<file path="src/rtl/instruction_fetcher.sv">
// rtl/instruction_fetcher.sv - fetch PC, one-at-a-time fetch handshake, static predecode, instruction queue
module instruction_fetcher #(
    parameter int          IQ_DEPTH_LOG = 4,
    parameter logic [31:0] RESET_PC     = 32'h0
) (
    input  logic        clk_in,
    input  logic        rst_in,
    input  logic        rdy_in,
    input  logic        roll_back,
    input  logic [31:0] roll_back_pc,
    output logic        mc_fetch_start,
    output logic [31:0] mc_pc,
    input  logic        mc_finish_fetch,
    input  logic [31:0] mc_instruction,
    input  logic [31:0] mc_instruction_pc,
    output logic        iq_valid,
    output logic [31:0] iq_inst,
    output logic [31:0] iq_pc,
    output logic        iq_pred_taken,
    input  logic        iq_pop,
    output logic        iq_full
);

    localparam int                  DEPTH   = 1 << IQ_DEPTH_LOG;
    localparam logic [IQ_DEPTH_LOG:0]   CNT_MAX = (IQ_DEPTH_LOG + 1)'(DEPTH);
    localparam logic [IQ_DEPTH_LOG:0]   CNT_ONE = (IQ_DEPTH_LOG + 1)'(1);
    localparam logic [IQ_DEPTH_LOG-1:0] PTR_ONE = IQ_DEPTH_LOG'(1);

    typedef enum logic [1:0] {
        S_IDLE,
        S_WAIT,
        S_GAP
    } state_t;

    state_t                  state_q, state_d;
    logic [31:0]             pc_q, pc_d;
    logic                    start_q, start_d;
    logic [IQ_DEPTH_LOG-1:0] head_q, head_d;
    logic [IQ_DEPTH_LOG-1:0] tail_q, tail_d;
    logic [IQ_DEPTH_LOG:0]   count_q, count_d;

    logic [31:0] inst_mem [DEPTH];
    logic [31:0] pc_mem   [DEPTH];
    logic        pred_mem [DEPTH];

    logic        push, pop, flush;
    logic [31:0] imm_j, imm_b, next_pc;
    logic        pred_taken;

    // Static prediction: JAL always taken, backward conditional branches taken.
    always_comb begin
        imm_j      = {{11{mc_instruction[31]}}, mc_instruction[31], mc_instruction[19:12],
                      mc_instruction[20], mc_instruction[30:21], 1'b0};
        imm_b      = {{19{mc_instruction[31]}}, mc_instruction[31], mc_instruction[7],
                      mc_instruction[30:25], mc_instruction[11:8], 1'b0};
        next_pc    = pc_q + 32'd4;
        pred_taken = 1'b0;
        if (mc_instruction[6:0] == 7'b1101111) begin
            next_pc    = pc_q + imm_j;
            pred_taken = 1'b1;
        end else if (mc_instruction[6:0] == 7'b1100011 && imm_b[31]) begin
            next_pc    = pc_q + imm_b;
            pred_taken = 1'b1;
        end
    end

    always_comb begin
        state_d = state_q;
        pc_d    = pc_q;
        start_d = start_q;
        push    = 1'b0;
        pop     = 1'b0;
        flush   = 1'b0;
        if (rdy_in) begin
            if (roll_back) begin
                flush   = 1'b1;
                pc_d    = roll_back_pc;
                start_d = 1'b0;
                state_d = S_IDLE;
            end else begin
                pop = iq_pop && (count_q != '0);
                case (state_q)
                    S_IDLE: begin
                        if (count_q < CNT_MAX) begin
                            start_d = 1'b1;
                            state_d = S_WAIT;
                        end else begin
                            start_d = 1'b0;
                        end
                    end
                    S_WAIT: begin
                        if (mc_finish_fetch) begin
                            start_d = 1'b0;
                            state_d = S_GAP;
                            // A word tagged with a stale PC is dropped and the same PC refetched.
                            if (mc_instruction_pc == pc_q) begin
                                push = 1'b1;
                                pc_d = next_pc;
                            end
                        end
                    end
                    S_GAP: begin
                        start_d = 1'b0;
                        state_d = S_IDLE;
                    end
                    default: begin
                        start_d = 1'b0;
                        state_d = S_IDLE;
                    end
                endcase
            end
        end
    end

    always_comb begin
        head_d  = head_q;
        tail_d  = tail_q;
        count_d = count_q;
        if (flush) begin
            head_d  = '0;
            tail_d  = '0;
            count_d = '0;
        end else begin
            if (pop)
                head_d = head_q + PTR_ONE;
            if (push)
                tail_d = tail_q + PTR_ONE;
            if (push && !pop)
                count_d = count_q + CNT_ONE;
            else if (pop && !push)
                count_d = count_q - CNT_ONE;
        end
    end

    always_ff @(posedge clk_in or negedge rst_in) begin
        if (!rst_in) begin
            state_q <= S_IDLE;
            pc_q    <= RESET_PC;
            start_q <= 1'b0;
            head_q  <= '0;
            tail_q  <= '0;
            count_q <= '0;
        end else begin
            state_q <= state_d;
            pc_q    <= pc_d;
            start_q <= start_d;
            head_q  <= head_d;
            tail_q  <= tail_d;
            count_q <= count_d;
        end
    end

    always_ff @(posedge clk_in) begin
        if (push) begin
            inst_mem[tail_q] <= mc_instruction;
            pc_mem[tail_q]   <= pc_q;
            pred_mem[tail_q] <= pred_taken;
        end
    end

    assign mc_fetch_start = start_q;
    assign mc_pc          = pc_q;
    assign iq_valid       = (count_q != '0);
    assign iq_full        = (count_q == CNT_MAX);
    assign iq_inst        = iq_valid ? inst_mem[head_q] : 32'h0;
    assign iq_pc          = iq_valid ? pc_mem[head_q]   : 32'h0;
    assign iq_pred_taken  = iq_valid ? pred_mem[head_q] : 1'b0;

endmodule

</file>
<file path="config.mk">
export PLATFORM = ihp-sg13g2
export DESIGN_NAME = instruction_fetcher
export DESIGN_NICKNAME = d
export VERILOG_FILES = /design/src/rtl/instruction_fetcher.sv
export SDC_FILE = /design/constraint.sdc
export NUM_CORES = 1
export LEC_CHECK = 0
export BUFFER_PORTS_ARGS = -buffer_cell sg13g2_buf_2
export CAP_MARGIN = 20
export CELL_PAD_IN_SITES_DETAIL_PLACEMENT = 1
export CELL_PAD_IN_SITES_GLOBAL_PLACEMENT = 2
export CORE_ASPECT_RATIO = 1.5
export CORE_UTILIZATION = 42
export CTS_CLUSTER_DIAMETER = 150
export CTS_CLUSTER_SIZE = 8
export DETAILED_ROUTE_END_ITERATION = 12
export HOLD_SLACK_MARGIN = 0.12
export PLACE_DENSITY = 0.79
export SLEW_MARGIN = 30
export SYNTH_ARGS = -nofsm -noshare
export SYNTH_HDL_FRONTEND = slang
export SYNTH_SLANG_ARGS = --single-unit
</file>
<file path="constraint.sdc">
create_clock -name clk_in -period 1.81 [get_ports clk_in]
set_input_delay 0.0905 -clock clk_in [delete_from_list [all_inputs] [get_ports clk_in]]
set_output_delay 0.0905 -clock clk_in [all_outputs]
set_load 0.005 [all_outputs]
</file>
---- After elaboration in Yosys (flattened, before gate mapping) ----
Memory sizes are Yosys's and may differ from the RTL's.
Cells that the tools add are included.
storage, ports and cells
  bits in read-only memories .............. 0
  memory bits (writable) .................. 1040
  memories kept ........................... 3
  bits in latches ......................... 0
  output and inout port bits .............. 100
  input port bits ......................... 102
  bits in registers ....................... 48
cells by class
  equality and inequality tests ........... 7
  reduce and logical (&&, ||, !) cells .... 17
  shift-type cells ........................ 0
  $mul .................................... 0
  mux-type cells .......................... 37
  order comparisons ....................... 1
  bitwise operators ....................... 0
  add/subtract/negate cells ............... 7
  divide/modulo/power cells ............... 0
memory list
  name      words  width  read ports  clocked after memory_dff  write ports  RTL line  RTL
  inst_mem  16     32     1           0                         1            42        logic [31:0] inst_mem [DEPTH];
  pc_mem    16     32     1           0                         1            43        logic [31:0] pc_mem [DEPTH];
  pred_mem  16     1      1           0                         1            44        logic pred_mem [DEPTH];
operators with widths
  operator               number
  $mux 32                8
  $add 32x32->32         2
  $add 32x3->32 const B  1
  $eq 32x32->1           1
  $mux 1                 17
  $mux 4                 4
  $mux 5                 3
  $eq 7x7->1 const B     2
  $reduce_bool 2->1      5
  $add 4x1->4 const B    2
  $mux 2                 3
  $ne 3x3->1 const B     2
  $add 5x1->5 const B    1
  $eq 5x5->1 const B     1
  $lt 5x5->1 const B     1
  $reduce_bool 5->1      1
  $sub 5x1->5 const B    1
  $logic_and 1x1->1      4
  $pmux 2 s2             1
  $reduce_and 4->1       1
  $reduce_and 3->1       1
  $reduce_bool 3->1      1
  $eq 2x1->1 const B     1
  $logic_not 1->1        2
  other kinds (3)        3

---- Longest topological paths before layout ----
Gate-level depths: netlist of the first run.
  word-level depth ........................ 11
  depth in mapped cells ................... 16
  mapped depth without buffers ............ 11

---- Least setup slack after synthesis of the first run ----
No wires, ideal clock.
  path kind ............................... register to register
  start ................................... reg pc_q[15] (netlist: mc_pc[15])
  end ..................................... mem pc_mem[1][9]
  path buffers ............................ 6
  library setup time ...................... 122 ps
  period minus slack after synthesis ...... 1939 ps
  cell stages (with the launch flop) ...... 17
  slack ................................... -129 ps
  data required time ...................... 1688 ps
  arrival ................................. 1817 ps
  cells stage by stage .................... dfrbpq_1 -> buf_8 -> xnor2_1 -> nand4_1 -> nor4_2 -> inv_1 -> nor4_2 -> and2_1 -> buf_2 -> and2_1 -> nand3_1 -> buf_1 -> nor3_1 -> buf_2 -> buf_8 -> buf_8 -> mux2_1
on the way
  cells in the longest elaborated chain, start to end .. 8
ends and longest elaborated chain
  element                       RTL line  RTL
  start: declaration            36        logic [31:0] pc_q, pc_d;
  start signal: assignment      145       pc_q <= pc_d;
  $eq 32x32->1                  96        if (mc_instruction_pc == pc_q) begin
  $mux 1                        96
  $mux 1                        92        if (mc_finish_fetch) begin
  $mux 1                        82        case (state_q)
  $mux 1                        75        if (roll_back) begin
  $mux 1                        74        if (rdy_in) begin
  $mux 1                        154       if (push) begin
  $mux 1 (not written as such)  156       pc_mem[tail_q] <= pc_q;
  end: declaration              43
Every way passes these cells.

---- Worst setup path after layout of the first run ----
  start ................................... reg pc_q[5] (netlist: mc_pc[5])
  end ..................................... mem inst_mem[0][29]
on the way
  cells in the longest elaborated chain, start to end .. 8
ends and longest elaborated chain
  element                       RTL line  RTL
  $eq 32x32->1                  96
  $mux 1                        96
  $mux 1                        92
  $mux 1                        82
  $mux 1                        75
  $mux 1                        74
  $mux 1                        154
  $mux 1 (not written as such)  155       inst_mem[tail_q] <= mc_instruction;
  end: declaration              42
Every way passes these cells.

==> results of run 1 <==
==> metrics by stage <==
stage	hold slack, ps	worst slack [ps]	setup TNS [ps]	cells
final	203.1	-519.3	-385180	6356
after global routing	121.6	-670.1	-553650	6354
after CTS	121.6	-365.1	-309700	6295
after detailed placement	275.6	-618.1	-432410	5912
after global placement	270.6	-651.6	-444260	5912
after floorplan	187.5	-70.51	-29330	5192
==> critical path, cell delays in order (launching register included) <==
cell	delay (ps)
dfrbpq_2	230
xnor2_1	110
buf_2	100
nand4_1	210
nor2_2	140
nand2_2	90
nor4_2	150
and2_2	170
nand2_2	90
nor3_2	140
buf_2	140
nand2_2	120
buf_16	130
buf_4	100
buf_16	80
buf_16	70
mux2_1	130
==> state kept, by name, summed over array words and instances (netlist names) <==
| register | cells |
|---|---|
| inst_mem | 512 |
| pc_mem | 512 |
| pred_mem | 16 |
| state_q | 2 |
| head_q | 4 |
| count_q | 5 |
| tail_q | 4 |
| mc_pc | 32 |
| mc_fetch_start | 1 |
==> layer usage <==
layer	global-route usage	routed length (µm)	vias up
Metal4	0.002968	5869	10
Metal1	-	-	19580
Metal3	0.1832	108500	696
Metal5	0	56	-
Metal2	0.2938	139400	18860
==> repair_timing <==
item,4_1_cts,5_1_grt
endpoints found under the hold margin,181,1
setup buffers,127,99
hold buffers,69,1
pin swaps,93,41
setup endpoints to repair,1143,1146
gates resized for setup,392,266
==> logic make-up after synthesis <==
group | Yosys count | synth area share
flip-flops | 1088 | 0.5367
buffers and inverters | 545 | 0.05590
multiplexers | 1219 | 0.2816
other | 1 | 0.00007307
AND/OR/NAND/NOR | 723 | 0.06261
XOR/XNOR | 99 | 0.01447
AO/OA/AOI/OAI | 478 | 0.04872
==> area by class of cell <==
cell class              count  area share
inverters                  42    0.001747
tie cells                1040     0.05635
multi-input cells        2519      0.3066
flip-flops and latches   1088      0.3982
repair buffers           1472      0.1717
diodes                      2  0.00008128
clock buffers             193     0.06536
==> power groups by stage <==
stage	Combinational [µW]	Clock (µW)	Sequential, µW
6_report	9610	23300	33000
4_1_cts	9480	23400	33000
2_1_floorplan	6140	0	33100
3_3_place_gp	8930	0	33200
3_5_place_dp	9000	0	33200
5_1_grt	10200	24300	33000
==> final timing paths <==
kind | from | end | slack (ps)
worst min register to register | pc_mem[4][31] | pc_mem[4][31] | 280
worst max-delay path | mc_pc[5] | inst_mem[0][29] | -520
min in group asynchronous | rst_in | mc_pc[20] | 320
worst max register to register | mc_pc[5] | inst_mem[0][29] | -520
worst min-delay path | mc_instruction[12] | inst_mem[12][12] | 200
max in group asynchronous | rst_in | head_q[1] | 980
==> cells in the final DEF (no fill, tap or decap), types with 9 or more instances in the layout <==
| cell type | Yosys | routed |
|---|---|---|
| or2_1 | 16 | 16 |
| buf_2 | 71 | 342 |
| nand4_1 | 35 | 35 |
| a221oi_1 | 58 | 58 |
| buf_8 | 61 | 161 |
| nand2_2 | 1 | 95 |
| nor3_1 | 47 | 39 |
| nor2_1 | 109 | 99 |
| nand3b_1 | 9 | 9 |
| nand2b_1 | 35 | 33 |
| buf_4 | 75 | 53 |
| xor2_1 | 37 | 37 |
| and2_1 | 81 | 80 |
| and3_1 | 14 | 14 |
| xnor2_1 | 62 | 62 |
| a21oi_2 | 3 | 22 |
| a21o_1 | 23 | 22 |
| dlygate4sd3_1 | 0 | 70 |
| a21oi_1 | 74 | 55 |
| nand2_1 | 273 | 179 |
| nor2_2 | 0 | 10 |
| nor4_2 | 5 | 9 |
| o21ai_1 | 271 | 271 |
| buf_16 | 0 | 404 |
| mux4_1 | 293 | 293 |
| mux2_1 | 926 | 925 |
| nor2b_1 | 18 | 16 |
| nor4_1 | 15 | 11 |
| dfrbpq_2 | 0 | 18 |
| nor3_2 | 6 | 14 |
| inv_1 | 40 | 39 |
| nand3_1 | 43 | 43 |
| a22oi_1 | 49 | 49 |
| dfrbpq_1 | 1088 | 1070 |
| tiehi | 1 | 1040 |
| buf_1 | 296 | 635 |
==> results.md, run 1 <==
- Status: finished, violations left
- Failing checks: max-fanout violations, negative setup slack
- Final setup viols: ~1100
- Ys flop type: dfrbpq_1
- Area grow syn2layout: 34.86%
- DPL Wire Length: 189300 µm
- Worst setup SP type: register
- Crit share post-route: 1.287
- Switching Share: 0.1920
- Pint: around 53000 µW
- Final Util: 0.5692
- Max Cap Viol: 0
- First-pass GRT wire length: 361800 µm
- Clock skew: ~22 ps
- Yosys cell types: 38
- Die span in y: 630.6 µm
- DR iter-0 viols: 2141
- Power consumption: 65890 µW
- N_taps: 0
- Hold Path Depth: 3
- Reg power frac: 0.500
- Num Clock Sinks: 1088
- Crit-path max FO: 6
- Synthesized area: 99320 µm²
- Minimum clock period: 2329 ps
- Number of H-tree levels: 5
- GRT Total Usage: 0.1173
- Post-synth top area cell: dfrbpq_1
- Sequential area share after synthesis: 0.5367
- Vias/cell: approximately 6.2
- Register area: between 50000 and 60000 µm²
- Vias post-DR: 39150
- Reg2Reg Depth: 16
- Post-layout instance area: 133900 µm²
- Slew margin rel.: 0.7357
- Worst EP required: 2110 ps
- Yosys reg bits: around 1100
- Comb pwr share: 0.146
- Root Driver: buf_16
- Skew-Pair Late Insertion Delay: 430 ps
- DIE AREA: 272400 µm²
- PortBufs: roughly 200
- Max Root-Sink Buffers: 4
- Max-fanout violation count: 2
- Antenna-violating nets left: 0
- Layout fillers: about 13000
- Count leader, synth: dfrbpq_1
- Max-slew violation count: 0
- Yosys top cell area share: 0.5367
- Worst EP arrival: around 2600 ps
- Chip Width: 432.1 µm
- CTS tree: done
- Share of post-route cells with drive strength above 1: 0.1797
- Routed wire length: about 250000 µm
- Area occupied by multi-input gates: 41070 µm²
- Mapped Cells: 4153
- Synth warn: 1
- Io pins: ~200
- Nature of the critical path endpoint: register
- Worst Path Class, Setup: reg -> reg
- Largest net degree at the start of global routing: 17
- Vias in the first global route: 42280
- Measured slew at the worst slew-check pin: about 660 ps
- Avg Synthesized Cell Area: 23.92 µm²
- Achievable Freq: between 400 and 500 MHz
- Wire per inst: 39.94 µm
- Initial antenna violation count: 2
- RSZ-0062 raised after global routing: true
- Endpoints failing hold: 0
- Clk network pwr share: 0.354
- Ranking of synthesized cells by area: dfrbpq_1 54%, mux2_1 17%, mux4_1 11%
- DP Area: 115800 µm²
- Static Leak: 6.944 µW
- Final net count: 6450
- Starting Density: 0.4221
- Residual DRC: 0
- CTS buffer count: 185
- GRT overflow: 0
- Worst hold path type: in -> reg
- Synth cell count leaders: 1088 x dfrbpq_1, 926 x mux2_1, 296 x buf_1, 293 x mux4_1, 273 x nand2_1
- Switch Pwr: 12650 µW
- Final Wtd Congestion: around 0.54
- Final worst slack: -519.3 ps
- Detailed Routing Iterations Pass 1: 5
- P per Cell Area: 492.0 nW/µm²
- Clock-pin slew of the registers on the worst-case setup and hold paths: 30 ps
- Core Rows: 157
- Core Area: 235300 µm²
- VDD IR max: about 25 mV
Power figures use the tool's default switching activity.
==> run 2, diff against run 1 <==
Settings changed: CORE_MARGIN set to 20, CORE_UTILIZATION 42 to 40, PLACE_DENSITY 0.79 to 0.73.
Clock period 1.81 ns to 2.2 ns, I/O delays scaled along.
==> run 2 against run 1 <==
Compared with the run above:
- critical endpoint is now inst_mem[14][13]
- setup slack gained 300 ps
- clock power shrank 16%
- die area grew 6.7%
- the flow still finishes with violations (max-fanout violations, negative setup slack)
- register-to-register slack gained 330 ps
- sequential cell count is the same
- final cell count shrank 1.6%
- first-iteration DRC count shrank 21%
==> results.md, run 2 (synthesized netlist as in run 1, its figures left out) <==
- Initial antenna violation count: 3 (+1)
- Vias/cell: 6.094 (-1.1%)
- Final Util: 0.5372 (-0.03203)
- Wire per inst: 39.90 µm (about the same)
- Max-fanout violation count: 1 (-1)
- CTS tree: done
- Residual DRC: 0 (unchanged)
- Worst EP required: 2520 ps (+410 ps)
- ANT cells: 0 (-2)
- Crit-path max FO: 8 (+2)
- Hold_ws: 249.7 ps (+46.56 ps)
- Worst Path Class, Setup: in -> reg
- Critical Path Start: mc_finish_fetch
- Reg2reg end: inst_mem[14][13]
- Measured slew at the worst slew-check pin: 613.3 ps (-49.24 ps)
- Num Clock Sinks: 1088 (unchanged)
- Vias post-DR: 38120 (-2.6%)
- RSZ-0062 raised after global routing: true
- Root Driver: buf_16
- Clock-pin slew of the registers on the worst-case setup and hold paths: 30 ps (about the same)
- Vias in the first global route: 41270 (-2.4%)
- Detailed Routing Iterations Pass 1: 5 (unchanged)
- Final worst slack: -214.9 ps (+304.4 ps)
- Core Rows: 160 (+1.9%)
- Wire length on Metal4: 4921 µm (-16%)
- GRT overflow: 0 (unchanged)
- CTS buffer count: 186 (+0.54%)
- GRT Total Usage: 0.1070 (-0.01031)
- Max Cap Viol: 0 (unchanged)
- Layout fillers: 14300 (+6.9%)
- Worst setup SP type: input pin
- First-pass GRT wire length: 351300 µm (-2.9%)
- Slew margin rel.: 0.7554 (+0.01964)
- Starting Density: 0.4039 (-0.01818)
- Area grow syn2layout: 33.00%
- Worst EP arrival: 2730 ps (+100 ps)
- Failing checks: max-fanout violations, negative setup slack
- Area occupied by multi-input gates: 40840 µm² (-0.56%)
- Number of H-tree levels: 5 (unchanged)
- Reg2Reg Depth: 16 (unchanged)
- Most common cell after layout, fill and taps aside: dfrbpq_1
- DIE AREA: 290600 µm² (+6.7%)
- Register area: 53340 µm² (about the same)
- Final setup viols: 793 (-30%)
- DR iter-0 viols: 1691 (-21%)
- Final Wtd Congestion: 0.5356 (-1.2%)
- Share of post-route cells with drive strength above 1: 0.1683 (-0.01141)
- Static Leak: 7.731 µW (+11%)
- Endpoints failing hold: 0 (unchanged)
- Skew-Pair Late Insertion Delay: 460 ps (+30 ps)
- Clock skew: 50.15 ps (+27.68 ps)
- Max-slew violation count: 0 (unchanged)
- Launch point of the worst reg-to-reg path: mc_pc[2]
- Final net count: 6349 (-1.6%)
- Worst hold path type: in -> reg
- Crit share post-route: 1.098
- P per Cell Area: 415.6 nW/µm² (-16%)
- Metal3 WL post-DR: 109900 µm (+1.3%)
- Chip Width: 446.9 µm (+3.4%)
- Max Root-Sink Buffers: 4 (unchanged)
- VDD IR max: 45.29 mV (+79%)
- Most frequent cells in the layout: 1068 x dfrbpq_1, 1040 x tiehi, 925 x mux2_1
- Antenna-violating nets left: 0 (unchanged)
- WL Metal2: 134700 µm (-3.3%)
- N_taps: 0 (unchanged)
- Io pins: 202 (unchanged)
- Minimum clock period: 2415 ps
- Status: finished, violations left
- CP endpoint: inst_mem[14][13]
- Largest net degree at the start of global routing: 17 (unchanged)
- Core Area: 245900 µm² (+4.5%)
- Nature of the critical path endpoint: register
- FF-to-FF setup slack: -190 ps (+330 ps)
- Routed wire length: 249600 µm (-1.7%)
- PortBufs: 201 (unchanged)
- Achievable Freq: 414.1 MHz
- Die span in y: 650.3 µm (+3.1%)
- DPL Wire Length: 188400 µm (-0.46%)
-- run 2: cell types whose count changed in the layout (fill, tap and decap cells not counted), moves of 4 or more --
| cell | previous run | this run |
|---|---|---|
| nor3_2 | 14 | 10 |
| nand2_1 | 179 | 205 |
| a21oi_1 | 55 | 70 |
| buf_1 | 635 | 573 |
| buf_2 | 342 | 310 |
| a21oi_2 | 22 | 7 |
| buf_16 | 404 | 378 |
| nand2_2 | 95 | 69 |
| buf_4 | 53 | 68 |
| nor3_1 | 39 | 43 |
| dlygate4sd3_1 | 70 | 80 |
-- run 2: per-layer routing --
| layer | track usage | part of all wire | vias up |
|---|---|---|---|
| Metal1 | - | - | 19420 |
| Metal2 | 0.2612 | 0.54 | 18120 |
| Metal3 | 0.1723 | 0.44 | 579 |
| Metal4 | 0.003007 | 0.020 | 6 |
| Metal5 | 0 | 0.00024 | - |
-- run 2: stage by stage --
| step | power, µW | area, µm² | setup TNS [ps] | instances | worst slack (ps) |
|---|---|---|---|---|---|
| after global placement | 34610 | 114400 | -148830 | 5812 | -300.3 |
| after detailed placement | 34620 | 114400 | -120220 | 5812 | -267.0 |
| final | 54900 | 132100 | -70920 | 6256 | -214.9 |
| after global routing | 56280 | 132100 | -191800 | 6256 | -335.7 |
| after CTS | 54280 | 125400 | -108.0 | 6117 | -23.43 |
| after floorplan | 32290 | 106900 | 0 | 5192 | 260.5 |
-- run 2: area by class of cell --
class                           count  area share
Sequential cell                  1088      0.4038
Clock buffer                      197     0.06748
Tie cell                         1040     0.05714
Timing Repair Buffer             1370      0.1607
Inverter                           42    0.001772
Multi-Input combinational cell   2519      0.3092
-- run 2: power by group --
group	total [µW]	switching (µW)	internal, µW
Clock	19500	6510	13000
Combinational	8240	3870	4370
Sequential	27100	145	27000
-- run 2: worst max-delay path, stage by stage --
cell and delay, ps:
dlygate4sd3_1 350, buf_2 70, dlygate4sd3_1 370, nand2_1 70
nor2_1 150, nand3_1 160, nor4_2 220, and2_2 170
buf_2 90, nand2_2 80, nor3_2 180, nand3_1 160
buf_8 130, buf_2 80, buf_8 100, buf_16 100
mux2_1 130
-- run 2: how the worst min path moves through the flow --
stage                     slack, ps  cells after the start              start         endpoint
after floorplan                 210                      0             rst_in       count_q[0]
after global placement          270                      2    inst_mem[8][31]  inst_mem[8][31]
after detailed placement        280                      2      pc_mem[6][24]    pc_mem[6][24]
after CTS                       120                      4   roll_back_pc[30]        mc_pc[30]
after global routing            130                      3  mc_instruction[6]  inst_mem[11][6]
final                           250                      4    roll_back_pc[1]         mc_pc[1]
-- run 2: what timing repair did --
| action | 4_1_cts | 5_1_grt |
|---|---|---|
| gates resized for setup | 132 | 516 |
| hold endpoints to repair | 203 | 22 |
| pin swaps | 35 | 58 |
| setup endpoints to repair | 1078 | 1095 |
| hold buffers | 63 | 17 |
| setup buffers | 46 | 136 |
